===== config.mk =====
export PLATFORM = asap7
export DESIGN_NAME = ahb2apb_bridge_param
export DESIGN_NICKNAME = d
export VERILOG_FILES = /design/src/rtl/ahb2apb_bridge_param.sv
export SDC_FILE = /design/constraint.sdc
export NUM_CORES = 1
export LEC_CHECK = 0
export BUFFER_PORTS_ARGS = -buffer_cell BUFx2_ASAP7_75t_R
export CORE_MARGIN = 1.5
export CORE_UTILIZATION = 44
export CORNER = BC
export DETAILED_ROUTE_END_ITERATION = 7
export PLACE_DENSITY = 0.89
export SLEW_MARGIN = 0
export SYNTH_ARGS = -nofsm -noshare
export SYNTH_HDL_FRONTEND = slang
export SYNTH_SLANG_ARGS = --single-unit

===== constraint.sdc =====
# times in ps, capacitances in fF
create_clock -name Hclk -period 199 [get_ports Hclk]
set_input_delay 19.9 -clock Hclk [delete_from_list [all_inputs] [get_ports Hclk]]
set_output_delay 19.9 -clock Hclk [all_outputs]
set_load 2 [all_outputs]

===== src/rtl/ahb2apb_bridge_param.sv =====
// AHB-Lite to APB bridge decoding single transfers onto NUM_SLV APB slaves.
// Define BRIDGE_TIMEOUT_EN to bound ACCESS at TIMEOUT_CYC cycles with an ERROR response.
module ahb2apb_bridge_param #(
  parameter int                ADDR_W      = 32,
  parameter int                DATA_W      = 32,
  parameter int                NUM_SLV     = 4,
  parameter logic [ADDR_W-1:0] BASE_ADDR   = 32'h8000_0000,
  parameter int                REGION_LOG2 = 16,
  parameter int                TIMEOUT_CYC = 16
) (
  input  logic                      Hclk,
  input  logic                      Hreset,
  input  logic                      Hwrite,
  input  logic                      Hreadyin,
  input  logic [1:0]                Htrans,
  input  logic [ADDR_W-1:0]         Haddr,
  input  logic [DATA_W-1:0]         Hwdata,
  output logic                      Hready_out,
  output logic [1:0]                Hresp,
  output logic [DATA_W-1:0]         Hrdata,
  output logic [NUM_SLV-1:0]        Pselx,
  output logic                      Penable,
  output logic                      Pwrite,
  output logic [ADDR_W-1:0]         Paddr,
  output logic [DATA_W-1:0]         Pwdata,
  input  logic [NUM_SLV*DATA_W-1:0] Prdata,
  input  logic [NUM_SLV-1:0]        Pready,
  input  logic [NUM_SLV-1:0]        Pslverr
);
  localparam int IDX_W = (NUM_SLV > 1) ? $clog2(NUM_SLV) : 1;

  if (NUM_SLV < 1 || NUM_SLV > 16 || TIMEOUT_CYC < 1) begin : g_bad_cfg
    $error("ahb2apb_bridge_param: unsupported configuration");
  end

  typedef enum logic [2:0] {
    S_IDLE, S_WLATCH, S_SETUP, S_ACCESS, S_ERR1, S_ERR2
  } state_t;

  state_t             state;
  logic [IDX_W-1:0]   idx;
  logic [ADDR_W-1:0]  offset;
  logic [ADDR_W-1:0]  region;
  logic [IDX_W-1:0]   dec_idx;
  logic               miss;
  logic               accept;
  logic               sel_ready;
  logic               sel_err;
  logic [DATA_W-1:0]  sel_rdata;
  logic               timeout;

  function automatic logic [NUM_SLV-1:0] onehot(input logic [IDX_W-1:0] i);
    onehot    = '0;
    onehot[i] = 1'b1;
  endfunction

  always_comb begin
    offset    = Haddr - BASE_ADDR;
    region    = offset >> REGION_LOG2;
    miss      = (Haddr < BASE_ADDR) || (region >= ADDR_W'(NUM_SLV));
    dec_idx   = region[IDX_W-1:0];
    accept    = (Htrans == 2'b10 || Htrans == 2'b11) && Hreadyin && Hready_out;
    sel_ready = Pready[idx];
    sel_err   = Pslverr[idx];
    sel_rdata = Prdata[idx*DATA_W +: DATA_W];
  end

`ifdef BRIDGE_TIMEOUT_EN
  localparam int CNT_W = $clog2(TIMEOUT_CYC + 1);
  logic [CNT_W-1:0] acc_cnt;

  // Counter rests at zero outside ACCESS so every ACCESS phase starts fresh.
  always_ff @(posedge Hclk) begin
    if (Hreset || state != S_ACCESS) acc_cnt <= '0;
    else                             acc_cnt <= acc_cnt + 1'b1;
  end

  assign timeout = (acc_cnt == CNT_W'(TIMEOUT_CYC - 1));
`else
  assign timeout = 1'b0;
`endif

  always_ff @(posedge Hclk) begin
    if (Hreset) begin
      state      <= S_IDLE;
      idx        <= '0;
      Hready_out <= 1'b1;
      Hresp      <= 2'b00;
      Hrdata     <= '0;
      Pselx      <= '0;
      Penable    <= 1'b0;
      Pwrite     <= 1'b0;
      Paddr      <= '0;
      Pwdata     <= '0;
    end else if ((state == S_IDLE || state == S_ERR2) && accept) begin
      // ERR2 doubles as a completion cycle, so it accepts like IDLE.
      Hready_out <= 1'b0;
      if (miss) begin
        state <= S_ERR1;
        Hresp <= 2'b01;
      end else begin
        Hresp  <= 2'b00;
        idx    <= dec_idx;
        Paddr  <= Haddr;
        Pwrite <= Hwrite;
        if (Hwrite) begin
          state <= S_WLATCH;
        end else begin
          state <= S_SETUP;
          Pselx <= onehot(dec_idx);
        end
      end
    end else begin
      case (state)
        S_WLATCH: begin
          Pwdata <= Hwdata;
          Pselx  <= onehot(idx);
          state  <= S_SETUP;
        end
        S_SETUP: begin
          Penable <= 1'b1;
          state   <= S_ACCESS;
        end
        S_ACCESS: begin
          if (sel_ready) begin
            Pselx   <= '0;
            Penable <= 1'b0;
            if (sel_err) begin
              state <= S_ERR1;
              Hresp <= 2'b01;
            end else begin
              state      <= S_IDLE;
              Hready_out <= 1'b1;
              if (!Pwrite) Hrdata <= sel_rdata;
            end
          end else if (timeout) begin
            Pselx   <= '0;
            Penable <= 1'b0;
            state   <= S_ERR1;
            Hresp   <= 2'b01;
          end
        end
        S_ERR1: begin
          state      <= S_ERR2;
          Hready_out <= 1'b1;
        end
        S_ERR2: begin
          state <= S_IDLE;
          Hresp <= 2'b00;
        end
        default: begin
          state      <= S_IDLE;
          Hready_out <= 1'b1;
          Hresp      <= 2'b00;
        end
      endcase
    end
  end
endmodule


Word-level counts from Yosys, hierarchy flattened

Cells that the tools add are included.
Widths: inputs -> output; s select.

Flip-flop bits (word level): 110
Input port bits: 206
Output and inout port bits: 105
Logic and storage cells: 87

Add/sub/neg operators: 1
$lt $le $gt $ge: 6
Equality and inequality tests: 15
Shifts and indexed selects: 1
Muxes and demuxes: 30
Bitwise gates (word level): 4
Reduce and logical (&&, ||, !) cells: 20

Operators with widths:

| kind                   | count |
|---|---|
| $shiftx 128x8->32      | 1 |
| $lt 32x32->1 const B   | 1 |
| $sub 32x32->32 const B | 1 |
| $ge 16x3->1 const B    | 1 |
| $mux 4                 | 4 |
| $mux 3                 | 4 |
| $pmux 3 s4             | 1 |
| $mux 1                 | 9 |
| $ne 3x3->1 const B     | 3 |
| $reduce_and 3->1       | 3 |
| $mux 2                 | 4 |
| $pmux 4 s2             | 1 |
| $eq 3x2->1 const B     | 2 |
| $eq 3x3->1 const B     | 2 |
| $lt 2x3->1 const B     | 2 |
| $ne 2x2->1 const B     | 3 |
| $reduce_or 3->1        | 2 |
| $logic_and 1x1->1      | 5 |
| $reduce_and 5->1       | 1 |
| $bmux 1 s2             | 2 |
| $demux 1 s2            | 2 |
| $eq 2x2->1 const B     | 2 |
| $ge 2x1->1 const B     | 2 |
| $ne 2x1->1 const B     | 2 |
| 10 further kinds       | 17 |

Depth between registers and ports, before layout

Gate-level depths: netlist (run 1).

Depth in word-level cells: 8
Mapped depth: 7

Worst setup path after synthesis (run 1)

OpenSTA, ideal clock, no wires.

Path type: flip-flop to flip-flop
Start: register state[0]
End: register Paddr[12]
Library setup time: 10.1 ps
Arrival time: 198.1 ps
Required time: 188.9 ps
Setup slack: -9.2 ps
Stages on the path, launching flop included: 8
Path buffers: 2
Cell sequence: DFFHQNx1 > BUFx6f > XOR2x1 > OR4x2 > OR3x2 > BUFx6f > OR2x2 > OA211x2

Word-level cells in the longest chain between the ends: 4

Ends and longest elaborated chain:

| element                                              | RTL line | source |
|---|---|---|
| start, declared                                      | 40       | `state_t state;` |
| start signal, assigned                               | 85       | `state <= S_IDLE;` |
| start signal, assigned                               | 99       | `state <= S_ERR1;` |
| start signal, assigned                               | 107      | `state <= S_WLATCH;` |
| $eq 3x3->1 / $logic_not 3->1 (equally long branches) | 95       | `end else if ((state == S_IDLE \|\| state == S_ERR2) && accept) begin` |
| $logic_or 1x1->1 (*)                                 | 95       |  |
| $logic_and 1x1->1 (*)                                | 95       |  |
| $reduce_and 2->1 (no line) (*)                       | -        |  |
| end signal, assigned                                 | 104      | `Paddr <= Haddr;` |
| end, declared                                        | 24       | `output logic [ADDR_W-1:0] Paddr,` |

Mark *: on every way between the ends. The rest lies on a longest branch, timed or not.
A chain may end at the register's enable or synchronous reset.

==> flow_summary_export.csv, run 1 <==
group,metric,value,unit
run_status,outcome,"complete, but fails checks",
run_status,violations,"negative setup slack",
synth,synth_area_leader_cell,"DFFHQNx1",
timing,setup_ws,-11.39,ps
timing,setup_viol,35,
timing,slew_headroom,54.01,%
synth,synth_warnings,1,
detailed_routing,wl_m4,443,µm
cells_and_area,area_delta_synth_final,40.35,%
grt,grt_overflow_total,0,
hold_path,hold_path.class,"in -> reg",
cells_and_area,diodes,0,
detailed_routing,wl_m2,860,µm
detailed_routing,drc,0,
placed_design,portBuffers,308,
flow_run,cap_violations,0,
grt,grt_max_degree,70,
detailed_routing,dr.first_iter.drc_count,153,
cells_and_area,filler_cell_count,893,
grt,grt_pass1_vias,7522,
timing,hold_viol,0,
setup_path,cp-start-kind,"register",
setup_path,path_class,"reg -> reg",
pwr,irDropWorstVdd,5.699,mV
setup_path,reg2reg_slack,-11,ps
timing,finalSetupTns,-299.1,ps
pwr,cellLeakagePower,79.57,nW
synth,syn-instance-count,726,
synth,avgSynthCellArea,0.1183,µm²
detailed_routing,wl_m3,1116,µm
detailed_routing,drtPass1Iterations,4,
pwr,p_per_area,15240,nW/µm²
detailed_routing,routedWlPerCell,2.105,µm
cells_and_area,multi_input_area,42.44,µm²
synth,synth-main-ff-cell,"DFFHQNx1",
cells_and_area,nNetsFinal,1320,
floorplanning,io_pins,311,
placed_design,dpl_cell_area,111.3,µm²
cells_and_area,post-route-cell-area,120.6,µm²
timing,finalCritPeriodShare,105.7,%
grt,grt_pass1_wl,3767,µm
detailed_routing,num_vias,7997,
cells_and_area,stdcell_count,1221,
cts,path_clk_slew,29,ps
synth,syn_area,85.92,µm²
setup_path,end_kind,"register",
grt,grt_usage,10.23,%
timing,layout_min_cycle_time,210.4,ps
detailed_routing,totalWireLength,2570,µm
cells_and_area,drive_gt1_share,57.73,%
synth,syn_nets,932,
placed_design,place.gp.congestion,0.5730,
setup_path,cp_data_required_time,239,ps
timing,fmax,4753,MHz
cells_and_area,regArea,31.23,µm²
cts,h-tree-depth,3,
synth,synthArstFlopShare,0,%
synth,ys_ff_latch,107,
floorplanning,fp.dieH,16.97,µm
setup_path,crit_arrival,251,ps
detailed_routing,viasPerCell,6.550,
timing,drv_slew,0,
cells_and_area,final_util,62.86,%
cts,cts.sinks,107,
floorplanning,rows,51,
floorplanning,coreArea,191.8,µm²
cts,tritoncts,"built",
synth,yosysTopAreaCellShare,36.31,%
detailed_routing,detail-route-antenna-nets,0,
synth,ys_seq_area_share,36.31,%
cts,clk-insertion-delay-late,53,ps
cts,cts_root_buffer,"BUFx4",
placed_design,dpl.cell_count,1121,
synth,yosys-top-cells-area,"DFFHQNx1 (36%), OA211x2 (20%), NAND2x1 (11%)",
placed_design,pre_cts_slack,-8.975,ps
floorplanning,initial_core_util,44.79,%
setup_path,cp_max_fo,10,
floorplanning,dieArea,288.1,µm²
timing,tightest_slew,147.2,ps
cts,cts_buffer_depth,2,
synth,synth_cell_types,31,
placed_design,dp_hpwl,1903,µm
floorplanning,die_w,16.97,µm
timing,fin_worst_skew,4.576,ps
cts,cts_buffers,9,
timing,rsz0062_at_grt,"true",
sequential cells by signal (all words and copies together), names as in the netlist:
register	cells
Hrdata	32
Paddr	32
Pwdata	32
Pselx	4
state	3
Hready_out	1
Hresp	1
Penable	1
Pwrite	1
repair_timing:
item                                   in CTS  in global routing
endpoints found under the hold margin      37                 10
resized for setup                           6                  9
hold buffers                               68                 10
cloned                                      1                  1
setup buffers                               3                  1
setup endpoints to repair                  35                 52
pin swaps                                   2                  5
cells by family (layout without fill, tap and decap cells):
family                 count (synthesis)  in the layout  synth area share (%)
AO/OA/AOI/OAI                        210            210                 31.17
XOR/XNOR                               3              3                0.5770
buffers and inverters                237            630                 14.41
flip-flops                           107            107                 36.31
other                                  1              1               0.05091
AND/OR/NAND/NOR                      168            168                 17.48
synthesized netlist by cell type (2+ instances only):
| cell type | n |
|---|---|
| BUFx2 | 51 |
| AOI211x1 | 37 |
| AO21x1 | 2 |
| AND4x1 | 2 |
| AND3x1 | 16 |
| AO32x1 | 2 |
| NAND2x1 | 106 |
| OR3x1 | 7 |
| OAI21x1 | 2 |
| OA211x2 | 151 |
| DFFHQNx1 | 107 |
| AND2x2 | 4 |
| XNOR2x2 | 2 |
| INVx1 | 178 |
| OR4x1 | 6 |
| OA21x2 | 12 |
| NOR2x1 | 5 |
| OR5x1 | 2 |
| BUFx3 | 5 |
| OR2x2 | 16 |
| BUFx6f | 3 |
layer usage:
metal | share of wire [%] | global-route usage, % | up-vias
M4 | 17 | 7.206 | 146
M1 | - | - | 3177
M5 | 5.8 | 3.705 | 0
M2 | 33 | 20.49 | 3990
M6 | 0 | 0 | 0
M3 | 43 | 19.04 | 684
M7 | 0 | 0 | -
worst max-delay path, cell delays in order (launching register included):
cell      delay, ps
DFFHQNx3         54
BUFx6f           17
AND2x4           14
AO21x1           16
OA221x2          35
BUFx6f           19
OA211x2          29
AOI211x1         11
report_power, final:
part / switching, mW / internal [mW]
logic: 0.190 / 0.244
registers: 0.0257 / 0.869
clock network: 0.350 / 0.158
per-stage QoR:
| stage | hold slack, ps | total power, mW |
|---|---|---|
| 3_5_place_dp | 39.99 | 1.318 |
| 2_1_floorplan | 25.77 | 1.157 |
| 5_1_grt | -0.2414 | 1.884 |
| 4_1_cts | 0.01638 | 1.830 |
| 6_report | 2.569 | 1.837 |
| 3_3_place_gp | 40.23 | 1.312 |
path summary, 6_finish.rpt:
path,startpoint,endpoint,cells past startpoint
min reg2reg,Hrdata[5]$_SDFFE_PP0P_,Hrdata[5]$_SDFFE_PP0P_,1
max reg2reg,Paddr[17]$_SDFFE_PP0P_,Hrdata[12]$_SDFFE_PP0P_,7
min,Haddr[16],Pselx[0]$_SDFFE_PP0P_,4
max,Paddr[17]$_SDFFE_PP0P_,Hrdata[12]$_SDFFE_PP0P_,7
cell type report:
type                    instances  share of cell area, %
clock buffers                   9                 0.7617
clock inverters                 7                  1.366
inverters                     178                  6.456
multi-input cells             381                  35.20
flip-flops and latches        107                  25.90
well taps                     102                  2.466
tie cells                       1                0.03627
repair buffers                436                  27.82
cells in the final DEF, fill, tap and decap left out, drive strengths merged, types with 3 or more instances in the layout:
cell and n:
OR2 16, AOI211 37, AND2 4, AND3 16, OA21 12, OR4 7, NOR2 5, DFFHQN 107
CKINVDC 3, INV 182, NAND2 106, BUF 445, OR3 8, OA211 151
Power figures use the tool's default switching activity.
==> inputs of run 2 (changes only) <==
Settings changed: CELL_PAD_IN_SITES_DETAIL_PLACEMENT set to 1, CELL_PAD_IN_SITES_GLOBAL_PLACEMENT set to 1, CORE_UTILIZATION 44 to 32.
==> run 2 against run 1 <==
  * The flow still finishes with violations (negative setup slack)
  * Core utilization is 17 points lower
  * Via count is 0.63% higher
  * Worst hold slack worse by 0.35 ps
  * First-iteration DRC count is 0.65% higher
  * Die area is 30% higher
  * Design area is 0.60% higher
  * Register-to-register slack worse by 3 ps
  * Sequential share of layout area is 0.16 points lower
  * Combinational power is 2% higher
  * Critical endpoint is now Hrdata[14]$_SDFFE_PP0P_
  * Largest power group unchanged
  * Highest routed layer unchanged
==> flow_summary_export.csv, run 2 (synthesis gave the netlist of run 1 again) <==
group,metric,value,unit
timing,tightest_slew,188.8,ps
detailed_routing,num_vias,8047,
grt,grt_max_degree,40,
timing,setup_viol,55,
cells_and_area,final_common_cell,"BUFx2",
setup_path,cp_max_fo,9,
hold_path,hp-start,"Haddr[17]",
pwr,p_comb_share,23.6,%
cts,h-tree-depth,3,
placed_design,dp_hpwl,2205,µm
grt,grt_overflow_total,0,
cells_and_area,area_delta_synth_final,41.20,%
hold_path,hold_path.class,"in -> reg",
timing,fmax,4692,MHz
cts,path_clk_slew,27,ps
cells_and_area,layout_common_cells,"BUFx2 (383), INVx1 (177), OA211x2 (151)",
pwr,irDropWorstVdd,8.617,mV
placed_design,pre_cts_slack,-13.32,ps
detailed_routing,routedWlPerCell,2.424,µm
grt,grt_usage,9.347,%
detailed_routing,totalWireLength,3008,µm
floorplanning,die_w,19.39,µm
timing,slew_headroom,41.00,%
floorplanning,coreArea,265.1,µm²
pwr,p_int,1.325,mW
floorplanning,dieArea,375.8,µm²
setup_path,crit_arrival,253,ps
cells_and_area,stdcell_count,1241,
cts,clk-insertion-delay-late,54,ps
timing,rsz0062_at_grt,"true",
placed_design,dpl.cell_count,1141,
cells_and_area,final_util,45.77,%
setup_path,cpMostUsedCell,"BUFx6f",
timing,layout_min_cycle_time,213.1,ps
cells_and_area,multi_input_area,42.57,µm²
detailed_routing,wl_m3,1325,µm
detailed_routing,drc,0,
pwr,p_switching,0.5560,mW
detailed_routing,dr.first_iter.drc_count,154,
timing,setup_ws,-14.15,ps
timing,finalSetupTns,-509.9,ps
setup_path,reg2reg_depth,7,
timing,drv_slew,0,
floorplanning,initial_core_util,32.41,%
timing,fin_hold_ws,2.221,ps
setup_path,rr_endpoint,"Hrdata[14]$_SDFFE_PP0P_",
setup_path,reg2reg_slack,-14,ps
setup_path,path_class,"reg -> reg",
setup_path,reg2reg_from,"Paddr[17]$_SDFFE_PP0P_",
placed_design,place.gp.congestion,0.5791,
cts,cts.sinks,107,
flow_run,cap_violations,0,
setup_path,crit_slowest_cell,"DFFHQNx3",
setup_path,cp_cell_sequence,"BUFx6f -> AND2x4 -> AO21x1 -> OA221x2 -> BUFx6f -> OA211x2 -> AOI211x1",
setup_path,slowest_delay,53,ps
timing,finalCritPeriodShare,107.1,%
pwr,p_per_area,15500,nW/µm²
run_status,outcome,"complete, but fails checks",
cts,cts_root_buffer,"BUFx4",
floorplanning,io_pins,311,
pwr,p_seq_share,47.5,%
cells_and_area,regArea,31.23,µm²
setup_path,end_kind,"register",
setup_path,cp_data_required_time,239,ps
cells_and_area,drive_gt1_share,57.98,%
hold_path,hold_end,"Pselx[3]$_SDFFE_PP0P_",
hold_path,holdPathStages,4,
floorplanning,rows,60,
cells_and_area,reg_top3,"Hrdata: 32 flops, Paddr: 32 flops, Pwdata: 32 flops",
timing,hold_viol,0,
grt,grt_pass1_vias,7928,
cells_and_area,filler_cell_count,1848,
cts,cts_buffers,9,
run_status,violations,"negative setup slack",
detailed_routing,drtPass1Iterations,3,
cts,tritoncts,"built",
pwr,cellLeakagePower,80.19,nW
floorplanning,fp.dieH,19.39,µm
detailed_routing,wl_m2,1062,µm
cts,cts_buffer_depth,2,
pwr,swShare,29.56,%
detailed_routing,viasPerCell,6.484,
timing,fin_worst_skew,5.617,ps
cells_and_area,nNetsFinal,1322,
cells_and_area,diodes,0,
detailed_routing,detail-route-antenna-nets,0,
placed_design,portBuffers,308,
grt,grt_pass1_wl,4493,µm
setup_path,cp-start-kind,"register",
detailed_routing,wl_m4,498,µm
pwr,p_clk_share,28.8,%
-- run 2: worst max-delay path by stage --
| stage | start | endpoint | depth (start not counted) |
|---|---|---|---|
| finish | Paddr[17]$_SDFFE_PP0P_ | Hrdata[14]$_SDFFE_PP0P_ | 7 |
| CTS | Paddr[17]$_SDFFE_PP0P_ | Hrdata[14]$_SDFFE_PP0P_ | 7 |
| floorplan | state[0]$_SDFFE_PP0P_ | Paddr[12]$_SDFFE_PP0P_ | 7 |
| detailed placement | Paddr[17]$_SDFFE_PP0P_ | Hrdata[24]$_SDFFE_PP0P_ | 6 |
| global route | Paddr[17]$_SDFFE_PP0P_ | Hrdata[16]$_SDFFE_PP0P_ | 7 |
| global placement | Paddr[17]$_SDFFE_PP0P_ | Hrdata[26]$_SDFFE_PP0P_ | 6 |
-- run 2: metrics by stage --
step / power [mW] / cell area (µm²)
global route: 1.932 / 121.3
floorplan: 1.157 / 85.92
detailed placement: 1.326 / 111.9
global placement: 1.319 / 111.9
CTS: 1.875 / 119.9
finish: 1.881 / 121.3
-- run 2: area by class of cell --
type / instances / area share, %
Sequential cell: 107 / 25.74
Clock buffer: 10 / 1.118
Tie cell: 1 / 0.03605
Multi-Input combinational cell: 381 / 35.09
Inverter: 178 / 6.430
Clock inverter: 6 / 0.7812
Timing Repair Buffer: 438 / 27.92
Tap cell: 120 / 2.884
-- run 2: repair_timing --
action,in CTS,in global routing
setup buffers,3,2
setup endpoints to repair,52,59
hold buffers,66,10
resized for setup,16,14
gates cloned,3,0
hold endpoints to repair,35,10
pin swaps,4,11
-- run 2: worst max-delay path, delay by kind of cell, from the launching register on --
family / cells / cell delay (ps)
AO/OA/AOI/OAI: 4 / 93
buffers and inverters: 2 / 38
flip-flops: 1 / 53
AND/OR/NAND/NOR: 1 / 15
-- run 2: power groups by stage --
| stage | combinational, mW | sequential [mW] | clock [mW] |
|---|---|---|---|
| global placement | 0.394 | 0.925 | 0 |
| finish | 0.444 | 0.894 | 0.542 |
| floorplan | 0.234 | 0.923 | 0 |
| global route | 0.465 | 0.896 | 0.571 |
| CTS | 0.433 | 0.893 | 0.549 |
| detailed placement | 0.400 | 0.926 | 0 |
-- run 2: routing by layer --
layer	part of all wire (%)	track usage, %	up-vias
M1	-	-	3179
M2	35	18.52	4186
M3	44	17.60	564
M4	17	7.365	118
M5	4.0	2.609	0
M6	0	0	0
M7	0	0	-
==> inputs of run 3 (changes only) <==
--- a/config.mk
+++ b/config.mk
@@ -6,11 +6,11 @@
 export NUM_CORES = 1
 export LEC_CHECK = 0
-export BUFFER_PORTS_ARGS = -buffer_cell BUFx2_ASAP7_75t_R
 export CELL_PAD_IN_SITES_DETAIL_PLACEMENT = 1
 export CELL_PAD_IN_SITES_GLOBAL_PLACEMENT = 1
 export CORE_MARGIN = 1.5
-export CORE_UTILIZATION = 32
+export CORE_UTILIZATION = 42
 export CORNER = BC
 export DETAILED_ROUTE_END_ITERATION = 7
+export DONT_BUFFER_PORTS = 1
 export PLACE_DENSITY = 0.89
 export SLEW_MARGIN = 0
==> constraint.sdc (replaced) <==
# times in ps, capacitances in fF
create_clock -name Hclk -period 199 [get_ports Hclk]
set_input_delay 19.9 -clock Hclk [delete_from_list [all_inputs] [get_ports Hclk]]
set_output_delay 19.9 -clock Hclk [all_outputs]
set_load 1 [all_outputs]
==> run 3 against run 2 <==
  * The flow still finishes with violations (negative setup slack)
  * Count of clock-buffer cells in the layout stayed put
  * Routed wire length up 11%
  * Cell count fell by 13%
  * Critical path type unchanged
  * Worst hold slack worse by 1.7 ps
  * Via count shrank 1.1%
  * Largest power group unchanged
==> flow_summary_export.csv, run 3 (synthesis gave the netlist of run 1 again) <==
group,metric,value,unit
timing,rsz0062_at_grt,"true",
hold_path,hp-start,"Prdata[19]",
detailed_routing,wl_m2,1073,µm
hold_path,hold_path.class,"in -> reg",
hold_path,holdPathStages,4,
timing,setup_ws,-19.62,ps
cts,tritoncts,"built",
run_status,outcome,"complete, but fails checks",
floorplanning,rows,52,
cells_and_area,nNetsFinal,1175,
timing,layout_min_cycle_time,218.6,ps
cts,cts.sinks,107,
run_status,violations,"negative setup slack",
cts,cts_buffer_depth,2,
timing,finalSetupTns,-467.1,ps
timing,tightest_slew,185.9,ps
cells_and_area,diodes,0,
pwr,cellLeakagePower,72.02,nW
cells_and_area,reg_top3,"Hrdata: 32 flops, Paddr: 32 flops, Pwdata: 32 flops",
timing,drv_slew,0,
cts,clk-insertion-delay-late,53,ps
detailed_routing,routedWlPerCell,3.100,µm
detailed_routing,totalWireLength,3342,µm
timing,finalCritPeriodShare,109.9,%
cts,path_clk_slew,29,ps
cts,h-tree-depth,3,
setup_path,cp_data_required_time,239,ps
grt,grt_pass1_vias,7298,
setup_path,reg2reg_slack,-20,ps
placed_design,portBuffers,0,
cells_and_area,filler_cell_count,1481,
cts,cts_buffers,9,
detailed_routing,viasPerCell,7.384,
cells_and_area,area_delta_synth_final,29.12,%
floorplanning,fp.dieH,17.30,µm
placed_design,place.gp.congestion,0.5685,
pwr,p_per_area,16460,nW/µm²
setup_path,cp-start-kind,"register",
flow_run,cap_violations,0,
timing,hold_viol,0,
setup_path,cp_max_fo,53,
floorplanning,initial_core_util,42.93,%
timing,fin_worst_skew,4.822,ps
hold_path,hold_end,"Hrdata[19]$_SDFFE_PP0P_",
cells_and_area,layout_common_cells,"BUFx2 (241), INVx1 (178), OA211x2 (151)",
detailed_routing,drc,0,
setup_path,reg2reg_from,"Paddr[17]$_SDFFE_PP0P_",
grt,grt_overflow_total,0,
floorplanning,coreArea,200.2,µm²
detailed_routing,detail-route-antenna-nets,0,
pwr,irDropWorstVdd,5.352,mV
grt,grt_usage,11.47,%
grt,grt_max_degree,54,
timing,slew_headroom,41.92,%
floorplanning,io_pins,311,
timing,fmax,4574,MHz
detailed_routing,dr.first_iter.drc_count,218,
cells_and_area,drive_gt1_share,51.44,%
pwr,totalPowerFinal,1.827,mW
setup_path,path_class,"reg -> reg",
timing,setup_viol,38,
floorplanning,die_w,17.30,µm
detailed_routing,wl_m4,474,µm
detailed_routing,wl_m3,1587,µm
floorplanning,dieArea,299.4,µm²
setup_path,crit_arrival,258,ps
placed_design,dp_hpwl,1833,µm
placed_design,pre_cts_slack,-17.75,ps
detailed_routing,num_vias,7960,
detailed_routing,drtPass1Iterations,6,
cells_and_area,final_common_cell,"BUFx2",
setup_path,end_kind,"register",
setup_path,rr_endpoint,"Hrdata[13]$_SDFFE_PP0P_",
grt,grt_pass1_wl,4331,µm
setup_path,reg2reg_depth,7,
cts,cts_root_buffer,"BUFx4",
-- run 3: cell types whose count changed in the layout (fill, tap and decap cells not counted), moves of 2 or more --
cell and change:
BUFx2 -142, BUFx6f -5, BUFx4f -4, BUFx12f +3, CKINVDCx6p67 +3, CKINVDCx10 +2
INVx8 -2
-- run 3: final cells by class --
type	count	area (µm²)	area share, %
sequential	107	31.23	28.15
multi-input combinational	381	42.52	38.32
clock inverter	6	1.866	1.682
timing repair buffer	291	23.31	21.01
tap	104	3.033	2.734
inverter	178	7.786	7.018
tie	1	0.04374	0.03943
clock buffer	10	1.152	1.038
-- run 3: critical path, stage by stage (launching register included) --
cell and delay [ps]:
DFFHQNx3 51, BUFx6f 16, BUFx6f 21, BUFx12f 22, NAND2x1 10, OA211x2 27, OA211x2 23, AOI211x1 11
-- run 3: layer usage --
metal / global-route usage [%] / part of all wire (%) / vias up
M1: - / - / 2885
M2: 21.67 / 32 / 4133
M3: 22.57 / 47 / 759
M4: 7.901 / 14 / 181
M5: 4.096 / 6.2 / 2
M6: 0 / 0 / 0
M7: 0 / 0 / -
-- run 3: power by group --
part	internal (mW)	switching, mW	leakage, nW
Combinational	0.214	0.181	52.7
Sequential	0.869	0.0275	17.7
Clock	0.187	0.348	1.70
-- run 3: timing repair --
action / in CTS / in global routing
pin swaps: 14 / 1
hold buffers: 167 / 74
gates resized for setup: 14 / 9
hold endpoints to repair: 89 / 35
endpoints found under the setup margin: 37 / 70
setup buffers: 2 / 3
cloned: 1 / 1
-- run 3: worst max-delay path by stage --
stage,to,depth (start not counted),from,slack (ps)
after CTS,Hrdata[13]$_SDFFE_PP0P_,7,Paddr[17]$_SDFFE_PP0P_,-14
after global placement,Hrdata[11]$_SDFFE_PP0P_,6,Paddr[17]$_SDFFE_PP0P_,-15
after floorplan,Paddr[12]$_SDFFE_PP0P_,7,state[0]$_SDFFE_PP0P_,-8
final,Hrdata[13]$_SDFFE_PP0P_,7,Paddr[17]$_SDFFE_PP0P_,-20
after detailed placement,Hrdata[13]$_SDFFE_PP0P_,6,Paddr[17]$_SDFFE_PP0P_,-18
after global routing,Hrdata[4]$_SDFFE_PP0P_,7,Paddr[17]$_SDFFE_PP0P_,-22
-- run 3: per-stage QoR --
step | cells | cell area (µm²) | hold slack [ps] | util (%)
after floorplan | 726 | 85.92 | 25.77 | -
after global placement | 814 | 88.75 | 23.14 | 44.34
after detailed placement | 814 | 88.75 | 23.51 | 44.34
after CTS | 1000 | 104.7 | -3.830 | 52.33
after global routing | 1078 | 110.9 | -0.5558 | 55.43
final | 1078 | 110.9 | 0.5572 | 55.43
